$ cat src/rtl/input_process_spi.sv
`default_nettype none
// ============================================================================
// Module      : input_process_spi
// Description : Serial (MSB-first) word receiver feeding a show-ahead FIFO
//               with registered backpressure. Define RX_FRAME_CHECK_EN to
//               enable the 16-bit framing check.
// Revision    : 1.0 - initial release
// ============================================================================
module input_process_spi #(
    parameter int DEPTH       = 8,
    parameter int STOP_MARGIN = 2
) (
    input  logic        RX_CLK,
    input  logic        RST,
    input  logic        RX_DATA,
    input  logic        RX_EN,
    input  logic        RX_LOAD,
    output logic        TX_STOP,
    output logic [15:0] DATA,
    output logic        VALID,
    input  logic        RD_REQ,
    output logic        OVF,
    output logic        FRAME_ERR,
    output logic [1:0]  state_mon
);

    localparam int              c_AW         = $clog2(DEPTH);
    localparam int              c_FW         = c_AW + 1;
    localparam logic [c_FW-1:0] c_FULL       = c_FW'(DEPTH);
    localparam logic [c_FW-1:0] c_STOP_LEVEL = c_FW'(DEPTH - STOP_MARGIN);

    typedef enum logic [1:0] {
        ST_IDLE    = 2'd0,
        ST_SHIFT   = 2'd1,
        ST_RESYNC  = 2'd2,
        ST_ILLEGAL = 2'd3
    } state_t;

    state_t            r_state;
    state_t            w_state_next;
    // Only 15 bits are kept: the oldest bit of a word falls off on the
    // completing edge, so a 16th stored bit could never be observed.
    logic [14:0]       r_shift;
    logic [3:0]        r_cnt;
    logic              r_frame_err;
    logic              w_wr_req;
    logic              w_frame_err;
    logic [15:0]       w_word;

    logic [15:0]       r_mem [DEPTH];
    logic [c_AW-1:0]   r_wr_ptr;
    logic [c_AW-1:0]   r_rd_ptr;
    logic [c_FW-1:0]   r_fill;
    logic [c_FW-1:0]   w_fill_next;
    logic              r_ovf;
    logic              r_tx_stop;
    logic              w_pop;
    logic              w_push;
    logic              w_full;

    assign w_word = {r_shift, RX_DATA};

    always_ff @(posedge RX_CLK or posedge RST) begin
        if (RST) begin
            r_state <= ST_IDLE;
        end else begin
            r_state <= w_state_next;
        end
    end

    always_comb begin
        w_state_next = r_state;
        w_wr_req     = 1'b0;
        w_frame_err  = 1'b0;
        case (r_state)
            ST_IDLE, ST_SHIFT: begin
                if (RX_EN) begin
                    if (RX_LOAD) begin
                        w_state_next = ST_IDLE;
`ifdef RX_FRAME_CHECK_EN
                        if (r_cnt == 4'd15) begin
                            w_wr_req = 1'b1;
                        end else begin
                            w_frame_err = 1'b1;
                        end
`else
                        w_wr_req = 1'b1;
`endif
                    end else begin
                        w_state_next = ST_SHIFT;
`ifdef RX_FRAME_CHECK_EN
                        if (r_cnt == 4'd15) begin
                            w_frame_err  = 1'b1;
                            w_state_next = ST_RESYNC;
                        end
`endif
                    end
                end
            end
            ST_RESYNC: begin
                if (RX_EN && RX_LOAD) begin
                    w_state_next = ST_IDLE;
                end
            end
            default: w_state_next = ST_IDLE;
        endcase
    end

    always_ff @(posedge RX_CLK or posedge RST) begin
        if (RST) begin
            r_shift     <= '0;
            r_cnt       <= '0;
            r_frame_err <= 1'b0;
        end else begin
            r_frame_err <= w_frame_err;
            if (RX_EN) begin
                r_shift <= {r_shift[13:0], RX_DATA};
                r_cnt   <= RX_LOAD ? 4'd0 : r_cnt + 4'd1;
            end
        end
    end

    // A pop in the same cycle frees the head slot, so a write at full is kept.
    assign w_pop  = RD_REQ && (r_fill != '0);
    assign w_full = (r_fill == c_FULL);
    assign w_push = w_wr_req && (!w_full || w_pop);

    always_comb begin
        w_fill_next = r_fill;
        case ({w_push, w_pop})
            2'b10:   w_fill_next = r_fill + c_FW'(1);
            2'b01:   w_fill_next = r_fill - c_FW'(1);
            default: w_fill_next = r_fill;
        endcase
    end

    always_ff @(posedge RX_CLK or posedge RST) begin
        if (RST) begin
            r_wr_ptr  <= '0;
            r_rd_ptr  <= '0;
            r_fill    <= '0;
            r_ovf     <= 1'b0;
            r_tx_stop <= 1'b0;
        end else begin
            if (w_push) begin
                r_wr_ptr <= r_wr_ptr + c_AW'(1);
            end
            if (w_pop) begin
                r_rd_ptr <= r_rd_ptr + c_AW'(1);
            end
            if (w_wr_req && !w_push) begin
                r_ovf <= 1'b1;
            end
            r_fill    <= w_fill_next;
            r_tx_stop <= (w_fill_next >= c_STOP_LEVEL);
        end
    end

    always_ff @(posedge RX_CLK) begin
        if (w_push) begin
            r_mem[r_wr_ptr] <= w_word;
        end
    end

    assign VALID     = (r_fill != '0);
    assign DATA      = VALID ? r_mem[r_rd_ptr] : 16'h0000;
    assign TX_STOP   = r_tx_stop;
    assign OVF       = r_ovf;
    assign FRAME_ERR = r_frame_err;
    assign state_mon = r_state;

endmodule
`default_nettype wire

$ cat config.mk
export PLATFORM = ihp-sg13g2
export DESIGN_NAME = input_process_spi
export DESIGN_NICKNAME = d
export VERILOG_FILES = /design/src/rtl/input_process_spi.sv
export SDC_FILE = /design/constraint.sdc
export NUM_CORES = 1
export LEC_CHECK = 0
export ABC_AREA = 0
export BUFFER_PORTS_ARGS = -buffer_cell sg13g2_buf_4
export CORE_MARGIN = 20
export CORE_UTILIZATION = 60
export CTS_CLUSTER_DIAMETER = 40
export DETAILED_ROUTE_END_ITERATION = 10
export GPL_TIMING_DRIVEN = 0
export PLACE_DENSITY = 0.86
export SETUP_SLACK_MARGIN = 0.5
export SYNTH_ARGS = -nofsm -noshare
export SYNTH_HDL_FRONTEND = slang
export SYNTH_SLANG_ARGS = --single-unit
$ cat constraint.sdc
create_clock -name RX_CLK -period 2 [get_ports RX_CLK]
set_input_delay 0.4 -clock RX_CLK [delete_from_list [all_inputs] [get_ports RX_CLK]]
set_output_delay 0.4 -clock RX_CLK [all_outputs]
set_load 0.02 [all_outputs]
; Word-level counts from Yosys, hierarchy flattened
; Memory sizes are Yosys's and may differ from the RTL's.
; Index checks and enable logic that the tools add are counted.
[word_totals]
mem_bits_rw = 128
wordCells = 42
register_bits = 29
memories = 1
[classes]
n_mux = 11
eq_ne = 7
n_reduce_logical = 11
magnitude_cmp = 1
addsub = 4
[memory_table]
columns = name, words, word_bits, read_ports, rd_ports_with_merged_regs, wr, line_no
row1 = r_mem, 8, 16, 1, 0, 1, 50  ; logic [15:0] r_mem [DEPTH];
[ops]
columns = cell, n
row1 = $mux 16, 1
row2 = $pmux 4 s2, 1
row3 = $add 3x1->3 const B, 2
row4 = $mux 1, 6
row5 = $add 4x1->4 const B, 1
row6 = $eq 2x1->1 const B, 2
row7 = $eq 2x2->1 const B, 2
row8 = $eq 4x4->1 const B, 1
row9 = $ge 4x3->1 const B, 1
row10 = $logic_and 1x1->1, 4
row11 = $mux 2, 2
row12 = $ne 2x2->1 const B, 2
row13 = $pmux 2 s2, 1
row14 = $reduce_bool 4->1, 1
row15 = $sub 4x1->4 const B, 1
row16 = $logic_not 1->1, 2
row17 = $logic_not 2->1, 1
row18 = $reduce_and 2->1, 1
row19 = $reduce_or 2->1, 1
row20 = $logic_or 1x1->1, 1

; Longest topological paths before layout
; Gate-level depths: netlist of run 1.
[logic_depth]
word_depth = 7
depth_mapped = 8

; Worst setup path before layout of run 1
; OpenSTA, ideal clock, no wires.
[synth_timing]
path_kind = input port to flip-flop
from = input RX_EN
to = memory r_mem[7][10]
t_required_ns = 1.878
cell_stages = 8
setup_time_ns = 0.122
t_arrival_ns = 1.186
path_slack_ns = 0.692
n_path_buf = 4
cell_sequence = buf_8 > and2_1 > buf_8 > nand4_1 > nor2b_2 > buf_8 > buf_8 > mux2_1
[synth_via]
elab_chain_cells = 5
[synth_lines]
columns = item, line_no
row1 = "start, declared", 16  ; input logic RX_EN,
row2 = $mux 1, 77  ; if (RX_EN) begin
row3 = $mux 1, 75  ; case (r_state)
row4 = $logic_and 1x1->1, 126  ; assign w_push = w_wr_req && (!w_full || w_pop);
row5 = $mux 1, 160  ; if (w_push) begin
row6 = $mux 1 (implied by the code), 161  ; r_mem[r_wr_ptr] <= w_word;
row7 = "end, declared", 50
; No other way between the ends.

; Final worst setup path of run 1
[layout_timing]
from = register r_rd_ptr[1]
to = output DATA[14]
[layout_via]
elab_chain_cells = 2
[layout_lines]
columns = item, line_no
row1 = "start, declared", 52  ; logic [c_AW-1:0] r_rd_ptr;
row2 = "start signal, assigned", 149  ; r_rd_ptr <= r_rd_ptr + c_AW'(1);
row3 = $mem_v2 8x16, -
row4 = $mux 16, 166  ; assign DATA = VALID ? r_mem[r_rd_ptr] : 16'h0000;
row5 = "end, declared", 19  ; output logic [15:0] DATA,
; No other way between the ends.

==> run summary, run 1 <==
Chip Height: 190.2 µm
Syn. warnings: 1
Wirelength per Cell: 37.94 µm
Largest net degree at the start of global routing: 17
Tapcell Cnt: 0
Status: finished with violations
Commonest cells after routing, fill and taps aside: dfrbpq_1 (153), mux2_1 (144), tiehi (128)
Pre-antenna DRT Iters: 5
Clock Tree Root: buf_8
WHS Path Cells: 2
Non-Filler Instances: 909
Max transition margin: 86.55%
Xor/xnor share of the synthesized area: 0.8580%
Synth top area cells: dfrbpq_1 (56%), mux2_1 (19%), o21ai_1 (4.6%), nand2b_1 (4.4%), buf_8 (2.8%)
Synth cell types: 32
I/O pins: 28
Int Pwr: 11.86 mW
Final hold vios: 0
Die ar.: 0.03617 mm²
Comb power frac: 38.0%
Design Area, Final: 0.01805 mm²
Post-Synthesis Cells: 619
Mapped Area: 0.01354 mm²
Die W: 190.2 µm
Via Count: 6166
Worst Tran Pin Value: 0.3372 ns
CP max FO: 8
Post-synthesis mux area share: 19.30%
CTS clk-pin slew, worst paths: 0.03 ns
FF-to-FF path depth: 22
Top-area cell type share of the netlist area: 56.47%
CTS Sinks: 156
PD cells: 904.0 mW/mm²
IO Port Bufs: 22
Initial core utilization: 61.31%
Slew Viols, Final: 0
Clk_skew: 0.01271 ns
Worst r2r src: r_fill[0]$_DFF_PP0_
Critical Path End Type: primary output
Max rail drop VDD: 0.008715 V
CTS tree: done
Residual DRC: 0
Hold path start: RX_EN
Hold_buf cts: 0
Routed Antenna Nets: 0
Initial DRC Count: 622
HPWL after detailed placement: 20470 µm
Clock Latency Late Sink: 0.38 ns
All-Layer GR Usage: 12.66%
Post-synthesis sequential area ratio: 56.47%
Share of cells above drive strength 1: 19.14%
First-pass GRT wire length: 50030 µm
Net Sw Frac: 27.32%
Routed WL: 34480 µm
#FFs+latches synth: 156
Leading cell type in the layout, fill and taps excluded: dfrbpq_1
Worst Path Arrival: 1.57 ns
Category of the worst setup path launch point: flip-flop
Final setup fails: 0
Final period util: 98.34%
LEAKAGE: 451.9 nW
Placeable Area: 0.02208 mm²
Site Rows: 39
Diodes inserted: 0
Power share of the clock group: 21.3%
Setup CP Type: reg -> out
Net Sw Power: 4.459 mW
Req. time, crit path: 1.60 ns
Simple-Gate Fraction of Synth Area: 9.183%
Hold crit path type: in -> reg
RR Endpoint: r_rd_ptr[2]$_DFFE_PP0P_
Setup Total Neg Slack: 0 ns
Aggregate global routing overflow: 0
Post-layout min period: 1.967 ns
Initial antenna violation count: 0
Gpl congestion: 0.4822
Cts bufs inserted: 49
Fillers: 669
Placed Instances: 824
Nets: 913
Compound-Gate Fraction of Synth Area: 7.672%
Mean Syn Cell Area: 21.87 µm²
Vias in the first global route: 6141
Hold Path Sink: r_shift[11]$_DFFE_PP0P_
Post-DR vias/cell: 6.783
# Max-Cap Violations: 0
Largest family of logic cells by synthesized area: multiplexers
Total design power: 16.32 mW
R2R setup slack: 0.14 ns
Sequential fraction of design power: 40.7%
Area grow syn2layout: 33.38%
Fmax: 508.5 MHz
Max-fanout violation count: 1
H-tree depth: 5
Violated checks: fanout limit
Hold WS: 0.2275 ns
Yosys top cell by area: dfrbpq_1
RSZ-0062 raised after global routing: true
Area after DPL: 0.01518 mm²
Clk buf depth: 3
worst max path at each step:
stage | slack, ns | to | cells after the start | startpoint
global route | -0.03 | DATA[14] | 10 | r_rd_ptr[1]$_DFFE_PP0P_
global placement | 0.30 | DATA[10] | 6 | r_rd_ptr[0]$_DFFE_PP0P_
CTS | 0.15 | DATA[4] | 10 | r_rd_ptr[1]$_DFFE_PP0P_
finish | 0.03 | DATA[14] | 9 | r_rd_ptr[1]$_DFFE_PP0P_
detailed placement | -0.16 | r_mem[7][7]$_DFFE_PP_ | 11 | RX_EN
floorplan | 0.69 | r_mem[7][10]$_DFFE_PP_ | 8 | RX_EN
power by group through the flow:
stage | combinational [mW] | clock (mW) | sequential (mW)
3_3_place_gp | 3.94 | 0 | 6.51
3_5_place_dp | 4.31 | 0 | 6.58
2_1_floorplan | 2.81 | 0 | 6.42
5_1_grt | 6.52 | 3.60 | 6.72
6_report | 6.20 | 3.47 | 6.64
4_1_cts | 5.58 | 3.43 | 6.57
state kept, by name, summed over array words and instances (netlist names):
| name | flops |
|---|---|
| OVF | 1 |
| TX_STOP | 1 |
| r_fill | 4 |
| r_mem | 128 |
| r_rd_ptr | 3 |
| r_shift | 15 |
| r_wr_ptr | 3 |
| state_mon | 1 |
logic make-up after synthesis:
kind of cell / after synthesis
buffers and inverters: 75
xor gates and xnor gates: 8
DFF: 156
AOI/OAI and AO/OA: 107
other: 2
and+or+nand+nor: 127
muxes: 144
area by class of cell:
| cell class | instances | area (µm²) | share of cell area [%] |
|---|---|---|---|
| multi-input cells | 386 | 5024 | 27.83 |
| inverters | 5 | 27.22 | 0.1508 |
| tie cells | 130 | 943.5 | 5.226 |
| clock buffers | 49 | 1504 | 8.332 |
| clock inverters | 4 | 21.77 | 0.1206 |
| repair buffers | 109 | 1731 | 9.588 |
| flip-flops and latches | 156 | 7648 | 42.36 |
| plain buffers | 70 | 1154 | 6.392 |
routing by layer:
metal / global-route usage (%) / wire length [µm] / vias up
Metal2: 33.17 / 17260 / 2933
Metal5: 0 / 69 / -
Metal3: 17.65 / 13330 / 473
Metal4: 1.880 / 3827 / 17
Metal1: - / - / 2743
what timing repair did:
action | in CTS | in global routing
setup buffers | 23 | 9
resized for setup | 136 | 36
endpoints found under the setup margin | 81 | 81
pin swaps | 35 | 21
cells in the mapped netlist (all sizes together):
master and n:
dfrbpq 156, mux2 144, buf 70, o21ai 68, nand2b 66, a22oi 33
and3 19, nand2 10, xnor2 8, nor2 6, nor3 6, a21oi 5
inv 5, nand3 5, nand4 4, nor2b 4, and2 3, a21o 1
nand3b 1, nor4 1, or2 1, or4 1, tiehi 1, tielo 1
per-stage QoR:
step / worst slack (ns) / util (%)
2_1_floorplan: 0.6917 / -
4_1_cts: 0.1499 / 80.27
5_1_grt: -0.03480 / 81.77
3_3_place_gp: 0.2962 / 66.96
6_report: 0.03328 / 81.77
3_5_place_dp: -0.1642 / 68.77
worst max-delay path: stages (launching register included):
cell	delay (ns)
dfrbpq_1	0.19
buf_8	0.09
buf_16	0.07
buf_16	0.08
buf_8	0.08
buf_8	0.09
o21ai_1	0.10
a22oi_1	0.17
and3_2	0.23
buf_8	0.09
No activity file was read; power rests on OpenSTA's default activity.
==> run 2: changes to the inputs <==
RECOVER_POWER = 25   (was not set)
==> run 2 against run 1 <==
  * The flow still finishes with violations (fanout limit)
  * Routed wire length is 0.14% higher
  * Critical path depth stayed put
  * Die area stayed put
  * First-iteration DRC count is 4.0% lower
  * Global-route usage stayed put
  * Clock-buffer cell count stayed put
  * Final area is 0.27% lower
  * Register-to-register slack hardly changed
  * Combinational power hardly changed
  * Worst setup slack worse by 0.0020 ns
  * Sequential share of layout area is 0.12 points higher
  * Clock power hardly changed
  * Critical endpoint unchanged
  * Largest power group unchanged
==> run summary, run 2 (synthesis results as in run 1) <==
I/O pins: 28
Pre-antenna DRT Iters: 5
LEAKAGE: 453.6 nW
Aggregate global routing overflow: 0
Largest Register: r_mem
H-tree depth: 5
Fmax: 508.0 MHz
CP Launch Point: r_rd_ptr[1]$_DFFE_PP0P_
Slew Viols, Final: 0
Max FFs per register: 128
Residual DRC: 0
Worst Path Arrival: 1.57 ns
IO Port Bufs: 22
Net Sw Power: 4.453 mW
Die W: 190.2 µm
Share of cells above drive strength 1: 18.26%
Gpl congestion: 0.4822
Area grow syn2layout: 33.02%
First-pass GRT wire length: 50030 µm
Final period util: 98.43%
Initial DRC Count: 597
Tapcell Cnt: 0
Power share of the clock group: 21.3%
Violated checks: fanout limit
Max rail drop VDD: 0.008720 V
Comb power frac: 38.0%
Final hold vios: 0
Sequential fraction of design power: 40.7%
Cts bufs inserted: 49
Req. time, crit path: 1.60 ns
CTS clk-pin slew, worst paths: 0.03 ns
Hold path start: RX_DATA
CP max FO: 8
Max transition margin: 86.75%
Die ar.: 0.03617 mm²
Critical Path End Type: primary output
Int Pwr: 11.85 mW
Via Count: 6182
Final core utilization: 81.55%
Initial core utilization: 61.31%
CTS tree: done
Category of the worst setup path launch point: flip-flop
PD cells: 905.6 mW/mm²
Status: finished with violations
RSZ-0062 raised after global routing: true
HPWL after detailed placement: 20470 µm
Max-fanout violation count: 1
Leading cell type in the layout, fill and taps excluded: dfrbpq_1
Largest net degree at the start of global routing: 17
Routed WL: 34530 µm
Clock Latency Late Sink: 0.38 ns
Non-Filler Instances: 909
Clk buf depth: 3
All-Layer GR Usage: 12.66%
Placed Instances: 824
Net Sw Frac: 27.31%
Clk_skew: 0.01107 ns
Placeable Area: 0.02208 mm²
Site Rows: 39
# Max-Cap Violations: 0
Nets: 913
Top flop regs: r_mem: 128 flops, r_shift: 15 flops, r_fill: 4 flops
Hold crit path type: in -> reg
Clock Tree Root: buf_8
Setup CP Type: reg -> out
Chip Height: 190.2 µm
Vias in the first global route: 6141
Routed Antenna Nets: 0
CTS Sinks: 156
Diodes inserted: 0
Worst r2r src: r_fill[0]$_DFF_PP0_
Final setup fails: 0
Post-DR vias/cell: 6.801
Initial antenna violation count: 0
Fillers: 671
Wirelength per Cell: 37.99 µm
Hold_buf cts: 0
Worst Tran Pin Value: 0.3323 ns
Commonest cells after routing, fill and taps aside: dfrbpq_1 (153), mux2_1 (144), tiehi (128)
Post-layout min period: 1.969 ns
-- run 2: cell count changes in the layout (fill, tap and decap cells not counted) --
| cell | change |
|---|---|
| buf_1 | +7 |
| buf_4 | -5 |
| buf_2 | -2 |
| buf_8 | -1 |
| dlygate4sd2_1 | +1 |
-- run 2: repair_timing --
| item | in CTS | in global routing |
|---|---|---|
| setup buffers | 23 | 9 |
| resized for setup | 136 | 36 |
| setup endpoints to repair | 81 | 81 |
| pin swaps | 35 | 21 |
-- run 2: worst paths after layout --
check / end / slack, ns / cells past startpoint
max in group asynchronous: TX_STOP$_DFF_PP0_ / 0.89 / 5
min in group asynchronous: r_shift[8]$_DFFE_PP0P_ / 0.57 / 3
worst min-delay path: r_mem[7][0]$_DFFE_PP_ / 0.26 / 2
worst min register to register: OVF$_DFFE_PP0P_ / 0.29 / 2
worst max-delay path: DATA[14] / 0.03 / 9
worst max register to register: r_rd_ptr[2]$_DFFE_PP0P_ / 0.14 / 22
-- run 2: critical path, stage by stage, from the launching register on --
cell and delay, ns:
dfrbpq_1 0.19, buf_8 0.09, buf_16 0.07, buf_16 0.08
buf_8 0.08, buf_8 0.09, o21ai_1 0.10, a22oi_1 0.17
and3_2 0.23, buf_8 0.09
-- run 2: per-layer routing --
layer / wire length, µm / GRT usage [%] / vias to the layer above
Metal3: 13360 / 17.65 / 465
Metal1: - / - / 2739
Metal2: 17270 / 33.17 / 2970
Metal4: 3868 / 1.880 / 8
Metal5: 38 / 0 / -
-- run 2: final cells by class --
type	count	area [µm²]	area share [%]
buffer	70	1130	6.278
timing repair buffer	109	1706	9.473
sequential	156	7648	42.48
clock buffer	49	1504	8.354
inverter	5	27.22	0.1512
multi-input combinational	386	5024	27.90
clock inverter	4	21.77	0.1209
tie	130	943.5	5.240
-- run 2: through the flow --
step           area [µm²]  power, mW  hold WS (ns)  TNS (ns)  setup slack, ns
5_1_grt             18000      16.82        0.2583  -0.06543         -0.03480
2_1_floorplan       14460      9.230        0.2870         0           0.6917
3_3_place_gp        14780      10.44        0.2758         0           0.2962
3_5_place_dp        15180      10.89        0.2841    -1.637          -0.1642
6_report            18000      16.30        0.2606         0          0.03131
4_1_cts             17720      15.58        0.2057         0           0.1499
-- run 2: power by group through the flow --
| stage | clock (mW) | sequential, mW | combinational (mW) |
|---|---|---|---|
| 2_1_floorplan | 0 | 6.42 | 2.81 |
| 3_3_place_gp | 0 | 6.51 | 3.94 |
| 3_5_place_dp | 0 | 6.58 | 4.31 |
| 4_1_cts | 3.43 | 6.57 | 5.58 |
| 5_1_grt | 3.60 | 6.72 | 6.51 |
| 6_report | 3.47 | 6.64 | 6.19 |
